$ cat src/rtl/mem_arbiter.sv
`default_nettype none
// ============================================================================
// Module   : mem_arbiter
// Purpose  : Shares one tagged memory port among N_CH device channels.
//            Round-robin selection among eligible channels. The selection
//            is locked until memory accepts the request. An owner table
//            indexed by tag routes each memory answer back to the channel
//            that issued it.
// Ports    : clk, rst_n           - clock, asynchronous active-low reset
//            ch_qry_cmd/blk/idx   - per-channel request (cmd 0=NONE,1=LOAD,2=STORE)
//            ch_ack               - per-channel acceptance tag (nonzero = accepted)
//            ch_ans_blk/ch_ans_tag- per-channel answer (tag nonzero = valid)
//            mem_qry_cmd/blk/idx  - query presented to memory
//            mem_ack              - memory acceptance tag
//            mem_ans_blk/tag      - memory answer
//            err_tag              - sticky: answer for a tag with no owner
// Revision : 1.0 - initial release
// ============================================================================
module mem_arbiter #(
  parameter int N_CH    = 2,
  parameter int BLK_W   = 64,
  parameter int IDX_W   = 29,
  parameter int TAG_W   = 4,
  parameter int MAX_OUT = 8
) (
  input  logic                        clk,
  input  logic                        rst_n,
  input  logic [N_CH-1:0][1:0]        ch_qry_cmd,
  input  logic [N_CH-1:0][BLK_W-1:0]  ch_qry_blk,
  input  logic [N_CH-1:0][IDX_W-1:0]  ch_qry_idx,
  output logic [N_CH-1:0][TAG_W-1:0]  ch_ack,
  output logic [N_CH-1:0][BLK_W-1:0]  ch_ans_blk,
  output logic [N_CH-1:0][TAG_W-1:0]  ch_ans_tag,
  output logic [1:0]                  mem_qry_cmd,
  output logic [BLK_W-1:0]            mem_qry_blk,
  output logic [IDX_W-1:0]            mem_qry_idx,
  input  logic [TAG_W-1:0]            mem_ack,
  input  logic [BLK_W-1:0]            mem_ans_blk,
  input  logic [TAG_W-1:0]            mem_ans_tag,
  output logic                        err_tag
);

  localparam int c_ch_w   = (N_CH > 1) ? $clog2(N_CH) : 1;
  localparam int c_n_tags = 2 ** TAG_W;
  localparam int c_cnt_w  = $clog2(MAX_OUT + 1);
  localparam logic [c_cnt_w-1:0] c_max_out = c_cnt_w'(MAX_OUT);
  localparam logic [c_ch_w-1:0]  c_last_ch = c_ch_w'(N_CH - 1);

  localparam logic [0:0] c_st_idle   = 1'b0;
  localparam logic [0:0] c_st_locked = 1'b1;

  logic [0:0]          r_state;
  logic [c_ch_w-1:0]   r_grant;
  logic [c_ch_w-1:0]   r_rr_ptr;
  logic [c_n_tags-1:0] r_valid;
  logic [c_ch_w-1:0]   r_owner [c_n_tags];
  logic [c_cnt_w-1:0]  r_cnt   [N_CH];
  logic                r_err;

  logic [N_CH-1:0]     w_elig;
  logic                w_win_found;
  logic [c_ch_w-1:0]   w_win;
  logic [c_ch_w-1:0]   w_cand;
  logic                w_q_valid;
  logic [c_ch_w-1:0]   w_owner;
  logic                w_acc;
  logic                w_hit;
  logic [c_ch_w-1:0]   w_ans_owner;

  for (genvar gi = 0; gi < N_CH; gi++) begin : g_elig
    assign w_elig[gi] = (ch_qry_cmd[gi] != 2'd0) && (r_cnt[gi] < c_max_out);
  end

  // Scan from the highest offset down so the channel closest to r_rr_ptr
  // is the last assignment and wins.
  always_comb begin
    w_win_found = 1'b0;
    w_win       = '0;
    w_cand      = '0;
    for (int k = N_CH - 1; k >= 0; k--) begin
      w_cand = c_ch_w'((int'(r_rr_ptr) + k) % N_CH);
      if (w_elig[w_cand]) begin
        w_win_found = 1'b1;
        w_win       = w_cand;
      end
    end
  end

  // In LOCKED, a granted channel that dropped its command leaves no query
  // on the port. Any mem_ack in that cycle is then ignored.
  assign w_q_valid = (r_state == c_st_idle) ? w_win_found
                                            : (ch_qry_cmd[r_grant] != 2'd0);
  assign w_owner   = (r_state == c_st_idle) ? w_win : r_grant;
  assign w_acc     = rst_n && w_q_valid && (mem_ack != '0);
  assign w_hit     = rst_n && (mem_ans_tag != '0) && r_valid[mem_ans_tag];
  assign w_ans_owner = r_owner[mem_ans_tag];

  assign mem_qry_cmd = (rst_n && w_q_valid) ? ch_qry_cmd[w_owner] : 2'd0;
  assign mem_qry_blk = (rst_n && w_q_valid) ? ch_qry_blk[w_owner] : '0;
  assign mem_qry_idx = (rst_n && w_q_valid) ? ch_qry_idx[w_owner] : '0;
  assign err_tag     = r_err;

  always_comb begin
    ch_ack     = '0;
    ch_ans_tag = '0;
    ch_ans_blk = '0;
    if (w_acc) begin
      ch_ack[w_owner] = mem_ack;
    end
    if (w_hit) begin
      ch_ans_tag[w_ans_owner] = mem_ans_tag;
      ch_ans_blk[w_ans_owner] = mem_ans_blk;
    end
  end

  always_ff @(posedge clk or negedge rst_n) begin
    if (!rst_n) begin
      r_state  <= c_st_idle;
      r_grant  <= '0;
      r_rr_ptr <= '0;
      r_valid  <= '0;
      r_err    <= 1'b0;
    end else begin
      case (r_state)
        c_st_idle: begin
          if (w_win_found && (mem_ack == '0)) begin
            r_state <= c_st_locked;
            r_grant <= w_win;
          end
        end
        default: begin
          if (w_acc || (ch_qry_cmd[r_grant] == 2'd0)) begin
            r_state <= c_st_idle;
          end
        end
      endcase

      if (w_acc) begin
        r_rr_ptr <= (w_owner == c_last_ch) ? '0 : w_owner + c_ch_w'(1);
      end

      // Answer clears first so an ack reusing the same tag this cycle
      // leaves the entry valid.
      if (w_hit) begin
        r_valid[mem_ans_tag] <= 1'b0;
      end
      if (w_acc) begin
        r_valid[mem_ack] <= 1'b1;
      end

      if ((mem_ans_tag != '0) && !r_valid[mem_ans_tag]) begin
        r_err <= 1'b1;
      end
    end
  end

  // Owner entries are only meaningful while the matching valid bit is set.
  always_ff @(posedge clk) begin
    if (w_acc) begin
      r_owner[mem_ack] <= w_owner;
    end
  end

  always_ff @(posedge clk or negedge rst_n) begin
    if (!rst_n) begin
      for (int i = 0; i < N_CH; i++) begin
        r_cnt[i] <= '0;
      end
    end else begin
      for (int i = 0; i < N_CH; i++) begin
        if (w_acc && (w_owner == c_ch_w'(i)) &&
            !(w_hit && (w_ans_owner == c_ch_w'(i)))) begin
          if (r_cnt[i] < c_max_out) begin
            r_cnt[i] <= r_cnt[i] + c_cnt_w'(1);
          end
        end else if (w_hit && (w_ans_owner == c_ch_w'(i)) &&
                     !(w_acc && (w_owner == c_ch_w'(i)))) begin
          if (r_cnt[i] != '0) begin
            r_cnt[i] <= r_cnt[i] - c_cnt_w'(1);
          end
        end
      end
    end
  end

endmodule
`default_nettype wire

$ cat config.mk
export PLATFORM = asap7
export DESIGN_NAME = mem_arbiter
export DESIGN_NICKNAME = d
export VERILOG_FILES = /design/src/rtl/mem_arbiter.sv
export SDC_FILE = /design/constraint.sdc
export NUM_CORES = 1
export LEC_CHECK = 0
export BUFFER_PORTS_ARGS = -buffer_cell BUFx2_ASAP7_75t_R
export CAP_MARGIN = 40
export CELL_PAD_IN_SITES_DETAIL_PLACEMENT = 0
export CELL_PAD_IN_SITES_GLOBAL_PLACEMENT = 1
export CORE_AREA = 2 2 24 15.5
export CORNER = BC
export CTS_CLUSTER_SIZE = 40
export DETAILED_ROUTE_END_ITERATION = 8
export DIE_AREA = 0 0 26 17.5
export GPL_TIMING_DRIVEN = 0
export PLACE_DENSITY_LB_ADDON = 0.1
export SLEW_MARGIN = 20
export SYNTH_ARGS = -nofsm -noshare
export SYNTH_HDL_FRONTEND = slang
export SYNTH_SLANG_ARGS = --single-unit
$ cat constraint.sdc
# times in ps, capacitances in fF
create_clock -name clk -period 330 [get_ports clk]
set_clock_uncertainty 5 [all_clocks]
set_input_delay 66 -clock clk [delete_from_list [all_inputs] [get_ports clk]]
set_output_delay 66 -clock clk [all_outputs]
set_load 0.5 [all_outputs]
Yosys cells after proc, flatten, opt, wreduce, memory -nomap -nowiden
Memory sizes are Yosys's and may differ from the RTL's.
Index checks and enable logic that the tools add are counted.
W data, S select, Z words.
{"block": "word_totals", "reg_bits": 28, "mem_bits_rw": 16, "in_bits": 264, "out_inout_bits": 240, "wordCells": 132, "n_memories": 1}
{"block": "op_classes", "n_addsub": 6, "n_lt_le_gt_ge": 13, "n_eq_ne": 2, "muxes": 52, "bitwise_logic": 9, "n_reduce_logical": 42}
{"memory": "r_owner", "words": 16, "word_bits": 1, "read_ports": 1, "rd_clocked_by_memory_dff": 0, "write_ports": 1, "line": "56", "text": "logic [c_ch_w-1:0] r_owner [c_n_tags];"}
{"cell": "$mux W64", "count": 4}
{"cell": "$and A128 B128 Y128", "count": 1}
{"cell": "$mux W128", "count": 1}
{"cell": "$mux W29", "count": 3}
{"cell": "$demux W64 S1", "count": 1}
{"cell": "$mux W4", "count": 10}
{"cell": "$mux W16", "count": 2}
{"cell": "$logic_and A1 B1 Y1", "count": 20}
{"cell": "$mux W1", "count": 19}
{"cell": "$and A16 B16 Y16", "count": 1}
{"cell": "$and A8 B8 Y8", "count": 2}
{"cell": "$mux W8", "count": 2}
{"cell": "$not A16 Y16", "count": 1}
{"cell": "$or A16 B16 Y16", "count": 1}
{"cell": "$reduce_bool A4 Y1", "count": 4}
{"cell": "$reduce_bool A2 Y1", "count": 7}
{"cell": "$lt A1 B2 Y1 const B", "count": 5}
{"cell": "$lt A4 B5 Y1 const B", "count": 2}
{"cell": "$mux W2", "count": 5}
{"cell": "$add A4 B1 Y4 const B", "count": 2}
{"cell": "$demux W1 S4", "count": 2}
{"cell": "$demux W4 S1", "count": 2}
{"cell": "$ge A4 B1 Y1 const B", "count": 2}
{"cell": "$lt A4 B4 Y1 const B", "count": 2}
{"cell": "other kinds (12)", "count": 23}

Depth between registers and ports, before layout
Gate-level depths: netlist of the first run.
{"block": "depth", "word_depth": 14, "depth_mapped": 10, "mapped_depth_nobuf": 7}

Worst setup path after synthesis of the first run
No wires, ideal clock.
{"block": "synth_path", "path_type": "input port to output port", "start": "input port mem_ans_tag[0]", "end": "output port ch_ans_blk[10] (netlist name)", "t_arrival_ps": 253.4, "required_time_ps": 259.0, "path_slack_ps": 5.6, "stages": 9, "path_cell_list": "BUFx6f -> BUFx6f -> NAND2x1 -> OA211x2 -> OA33x2 -> NAND3x1 -> BUFx3 -> BUFx2 -> AND3x1"}
{"element": "start, declared", "line": "39", "text": "input logic [TAG_W-1:0] mem_ans_tag,"}
{"element": "end, declared", "line": "32", "text": "output logic [N_CH-1:0][BLK_W-1:0] ch_ans_blk,"}

==> results.yml, run 1 <==
yosys:
  synth.most_common_cell: "AND2x2"
  synth-xor-area-share_pct: 0.1934
  yosysSeqAreaShare_pct: 17.61
  ys_warn_count: 2
  synth_top_cell_area_share_pct: 22.25
  async_reset_ff_share_pct: 64.29
  synth_area_um2: 82.95
  synth_comb_area_leader: "simple AND/OR/NAND/NOR gates"
  synthTopCellsByCount: "211 x AND2x2, 162 x AND3x1, 125 x AO21x1, 71 x BUFx2, 46 x NAND2x1"
  synth_simple_gate_area_share_pct: 47.69
  synthCells: 812
  synth_compound_area_share_pct: 24.75
  ys_top_cells_by_area: "AND2x2 22%, AND3x1 17%, AO21x1 13%"
  synth_cell_types: 35
  syn_avg_cell_area_um2: 0.1022
  synthFlopType: "DFFASRHQNx1"
  yosys.area.top_type: "AND2x2"
  synth-seq-cells: 42
  synth_fa_ha_area_share_pct: 0
outcome:
  status: "finished clean"
critical_path:
  reg2reg_from: "r_valid[13]"
  cp.required_ps: 259
  cp.arrival_ps: 258
  reg2reg_depth: 10
  critical_path_class: "primary input to output pin"
  cp-end-kind: "output pin"
  cp-start-kind: "primary input"
  r2r_setup_slack_ps: 62
  reg2reg_to: "r_cnt[2]"
  worst-path-max-fanout: 8
grt:
  first_global_vias: 8873
  grt.overflow.total: 0
  grt_max_degree: 33
  grt_usage_pct: 10.58
  grt_first_pass_wirelength_um: 5867
clock_network:
  cts_sinks: 42
  clockRootBuffer: "BUFx8"
  tritoncts: "built"
  cts_buffers: 5
  clk_latency_ps: 40
  h-tree-depth: 2
  clk_pin_slew_worst_paths_ps: 16
  cts_buffer_depth: 2
place:
  numPortBuffers: 500
  place_congestion: 0.5837
  post-place-cells: 1436
  hpwlAfterDp_um: 3679
power:
  p_per_area_nw_per_um2: 13350
  p_leak_nw: 91.26
  vdd_drop_max_mv: 3.214
  internal_power_mw: 1.088
  clockPowerShare_pct: 9.6
  seqPwrFrac_pct: 21.2
  comb_power_share_pct: 69.2
  p_sw_share_pct: 37.71
  switchingPower_mw: 0.6590
drt:
  ant_nets: 0
  drc: 0
  viasPerCell: 6.810
  vias: 9991
  drt-wirelength-per-cell_um: 2.928
  wl_um: 4295
  first_iter_violations: 188
  first_pass_iters: 4
floorplan:
  initial_core_util_pct: 28.60
  core_area_um2: 290.1
  dieArea_um2: 455.0
  dieWidth_um: 26
  die_h_um: 17.50
  io_pins: 504
  fp-row-count: 49
cells_and_area:
  final_util_pct: 45.11
  stdcell_count: 1467
  area_delta_synth_final_pct: 57.76
  diodes: 0
  layout-drive-gt1-share_pct: 63.77
  nets: 1632
timing:
  finalCritPeriodShare_pct: 99.80
  fin_setup_tns_ps: 0
  maxSlewViolCount: 0
  setup_violations: 0
  hold_violations: 0
  slew_headroom_pct: 76.35
  worstMarginPinSlew_ps: 75.67
  max_freq_mhz: 3036
  rsz0062_at_grt: "true"
  fin_crit_ps: 329.3
job:
  drv_cap: 0
worst_hold_path:
  hp-class: "primary input to asynchronous set/reset pin"
logic make-up after synthesis:
| logic type | Yosys count |
|---|---|
| flip-flops | 42 |
| AO/OA/AOI/OAI | 201 |
| other | 1 |
| buffers and inverters | 119 |
| XOR/XNOR | 1 |
| AND/OR/NAND/NOR | 448 |
layer usage:
layer / share of wire [%] / wire, um / vias up / GRT usage [%]
M1: - / - / 3836 / -
M2: 33 / 1426 / 4845 / 20.68
M3: 36 / 1564 / 875 / 16.83
M4: 14 / 603 / 431 / 6.793
M5: 16 / 694 / 2 / 8.758
M6: 0.14 / 6 / 2 / 0.1480
M7: 0 / 0 / - / 0
placed cells by master, fill, tap and decap left out, types with 15 or more instances in the layout:
cell,Yosys,final
INVx1,37,34
AO21x1,125,125
OA21x2,19,19
NAND2x1,46,46
BUFx3,5,53
AND3x1,162,161
OA211x2,16,16
BUFx2,71,502
BUFx6f,4,16
AND2x2,211,211
DFFHQNx1,15,15
DFFASRHQNx1,27,27
AOI21x1,21,21
BUFx4f,2,24
TIEHIx1,1,27
sequential cells by signal (all words and copies together), names as in the netlist:
signal	flops
r_owner	15
r_state	1
r_valid	15
err_tag	1
r_cnt	8
r_rr_ptr	1
r_grant	1
worst max-delay path: stages:
cell     delay, ps
BUFx12f         11
BUFx12f         13
NAND2x1          5
OA211x2         27
OR4x1           36
AND3x1          19
BUFx6f          16
BUFx12f         16
BUFx6f          16
AND3x1          11
BUFx3           12
metrics by stage:
stage               cell area (um2)  setup WS (ps)  hold WS (ps)  total power [mW]
CTS                           127.2         -2.085         24.87             1.693
finish                        130.9         0.6500         17.09             1.748
detailed placement            123.4         -54.20         32.90             1.476
floorplan                     84.08          5.646         30.84             1.135
global route                  130.9         -3.748         18.14             1.815
global placement              123.4         -54.23         31.99             1.478
cell type report:
class / count / area (um2)
Buffer: 78 / 8.879
Clock buffer: 6 / 1.108
Multi-Input combinational cell: 650 / 60.39
Tap cell: 98 / 2.858
Clock inverter: 2 / 0.1750
Tie cell: 27 / 1.181
Fill cell: 1757 / 159.2
Inverter: 37 / 1.706
Timing Repair Buffer: 527 / 39.95
Sequential cell: 42 / 14.61
worst max path at each step:
stage                        start        endpoint  slack, ps  cells past startpoint
global placement             rst_n  ch_ans_blk[15]        -54                     10
floorplan           mem_ans_tag[0]  ch_ans_blk[10]          6                      9
global route        mem_ans_tag[0]  ch_ans_blk[65]         -4                     11
CTS                 mem_ans_tag[1]  ch_ans_blk[48]         -2                     10
finish              mem_ans_tag[0]  ch_ans_blk[66]        0.7                     11
detailed placement           rst_n  ch_ans_blk[15]        -54                     10
timing repair:
action / CTS / global route
setup buffers: 10 / 10
pin swaps: 4 / 33
endpoints found under the setup margin: 231 / 210
hold buffers: 0 / 0
gates cloned: 1 / 6
gates resized for setup: 73 / 80
power groups by stage:
| stage | clock network, mW | logic, mW | registers (mW) |
|---|---|---|---|
| after global routing | 0.177 | 1.26 | 0.374 |
| after detailed placement | 0 | 1.10 | 0.377 |
| after global placement | 0 | 1.10 | 0.377 |
| after floorplan | 0 | 0.765 | 0.370 |
| after CTS | 0.170 | 1.15 | 0.371 |
| final | 0.168 | 1.21 | 0.370 |
Note: power is estimated with default switching activity, not from simulation.
==> inputs of run 2 (changes only) <==
--- a/config.mk
+++ b/config.mk
@@ -15,7 +15,7 @@
 export DETAILED_ROUTE_END_ITERATION = 8
 export DIE_AREA = 0 0 26 17.5
 export GPL_TIMING_DRIVEN = 0
-export PLACE_DENSITY_LB_ADDON = 0.1
+export PLACE_DENSITY = 0.9
 export SLEW_MARGIN = 20
 export SYNTH_ARGS = -nofsm -noshare
 export SYNTH_HDL_FRONTEND = slang
==> run 2 against run 1 <==
Largest power group unchanged. Non-clock buffer count decreased by 4. Wire length down 4.4%. Count of clock-buffer cells in the layout is 1 higher.
==> results.yml, run 2 (synthesis results as in run 1) <==
cells_and_area:
  layout-drive-gt1-share_pct: 63.88
  largest_registers: "r_owner: 15 flops, r_valid: 15 flops, r_cnt: 8 flops"
  most-common-layout-cells: "509 x BUFx2, 211 x AND2x2, 159 x AND3x1"
  nets: 1628
  final_common_cell: "BUFx2"
  area_delta_synth_final_pct: 58.08
  diodes: 0
drt:
  vias: 10240
  wl_um: 4106
  ant_nets: 0
  wl_m2_um: 1336
  first_pass_iters: 4
  drt-wirelength-per-cell_um: 2.807
  dr_wl_m3_um: 1670
  viasPerCell: 6.998
  dr_wl_m4_um: 513
  first_iter_violations: 218
  drc: 0
power:
  vdd_drop_max_mv: 4.353
  finalPower_mw: 1.742
  p_leak_nw: 91.96
  p_per_area_nw_per_um2: 13280
critical_path:
  critical_path_class: "primary input to output pin"
  crit_path_cell_trace: "BUFx12f > BUFx4 > OA211x2 > OR4x1 > AND3x1 > BUFx6f > BUFx12f > BUFx12f > AND3x4 > BUFx3"
  cpPeakStageDelay_ps: 36
  reg2reg_to: "r_cnt[5]"
  r2r_setup_slack_ps: 63
  reg2reg_from: "r_valid[11]"
  cpMostUsedCell: "BUFx12f"
  worst-path-max-fanout: 6
  cp-end-kind: "output pin"
  critPathSlowestCell: "OR4x1"
  cp.arrival_ps: 258
  cp.required_ps: 259
  cp-start-kind: "primary input"
  reg2reg_depth: 9
place:
  place_congestion: 0.6004
  hpwlAfterDp_um: 3547
  numPortBuffers: 500
floorplan:
  die_h_um: 17.50
  initial_core_util_pct: 28.60
  dieArea_um2: 455.0
  fp-row-count: 49
  io_pins: 504
  dieWidth_um: 26
  core_area_um2: 290.1
timing:
  setup_violations: 0
  worst_hold_slack_ps: 19.48
  max_freq_mhz: 3036
  finalCritPeriodShare_pct: 99.82
  hold_violations: 0
  rsz0062_at_grt: "true"
  maxSlewViolCount: 0
  worstMarginPinSlew_ps: 69.44
  fin_crit_ps: 329.4
  slew_headroom_pct: 78.30
clock_network:
  hold_buffers: 0
  cts_sinks: 42
  cts_buffer_depth: 2
  clk_latency_ps: 38
  clk_pin_slew_worst_paths_ps: 14
  tritoncts: "built"
  h-tree-depth: 2
  clockRootBuffer: "BUFx8"
  cts_buffers: 5
grt:
  grt_max_degree: 33
  grt_first_pass_wirelength_um: 5690
  grt.overflow.total: 0
  first_global_vias: 9189
  grt_usage_pct: 10.06
worst_hold_path:
  hp-class: "primary input to asynchronous set/reset pin"
outcome:
  status: "finished clean"
job:
  drv_cap: 0
## run 2: cell types whose count changed in the layout (fill, tap and decap cells not counted), sizes merged
cell	delta
BUF	-3
INV	-1
## run 2: area by class of cell
type / instances / area, um2
plain buffers: 78 / 9.769
clock inverters: 1 / 0.07290
inverters: 37 / 1.662
multi-input cells: 650 / 60.70
flip-flops and latches: 42 / 14.61
repair buffers: 523 / 39.25
well taps: 98 / 2.858
clock buffers: 7 / 1.021
fillers: 1622 / 158.9
tie cells: 27 / 1.181
## run 2: per-stage QoR
step	worst slack [ps]	cell area [um2]	setup TNS, ps	utilization [%]	instances
4_1_cts	-0.5990	127.9	-1.960	44.11	1456
3_3_place_gp	-48.94	123.4	-5691	42.54	1436
3_5_place_dp	-47.69	123.4	-5630	42.54	1436
5_1_grt	-4.188	131.1	-20.85	45.20	1463
2_1_floorplan	5.646	84.08	0	-	838
6_report	0.5856	131.1	0	45.20	1463
## run 2: metal layers
metal | share of wire [%] | global-route usage, %
M7 | 0 | 0
M6 | 0 | 0
M5 | 14 | 6.980
M4 | 12 | 4.304
M3 | 41 | 18.05
M2 | 33 | 20.50
## run 2: what timing repair did
item	4_1_cts	5_1_grt
setup buffers	11	8
pin swaps	5	16
gates cloned	2	2
endpoints found under the setup margin	231	187
resized for setup	86	74
## run 2: where the power goes
group / total, mW / switching (mW) / internal (mW)
sequential: 0.372 / 0.0624 / 0.310
combinational: 1.22 / 0.529 / 0.693
clock: 0.147 / 0.0694 / 0.0781
total: 1.74 / 0.660 / 1.08
## run 2: critical path: cells and delay by family
family / cells / cell delay (ps)
simple gates: 3 / 71
compound gates: 1 / 26
buf+inv: 6 / 91
## run 2: worst max path at each step
stage                     cells past startpoint           start              end
final                                        10  mem_ans_tag[0]   ch_ans_blk[68]
after global routing                         10  mem_ans_tag[0]   ch_ans_blk[68]
after CTS                                     9     r_valid[15]  ch_ans_blk[113]
after detailed placement                     10           rst_n   ch_ans_blk[16]
after global placement                       10           rst_n   ch_ans_blk[27]
after floorplan                               9  mem_ans_tag[0]   ch_ans_blk[10]
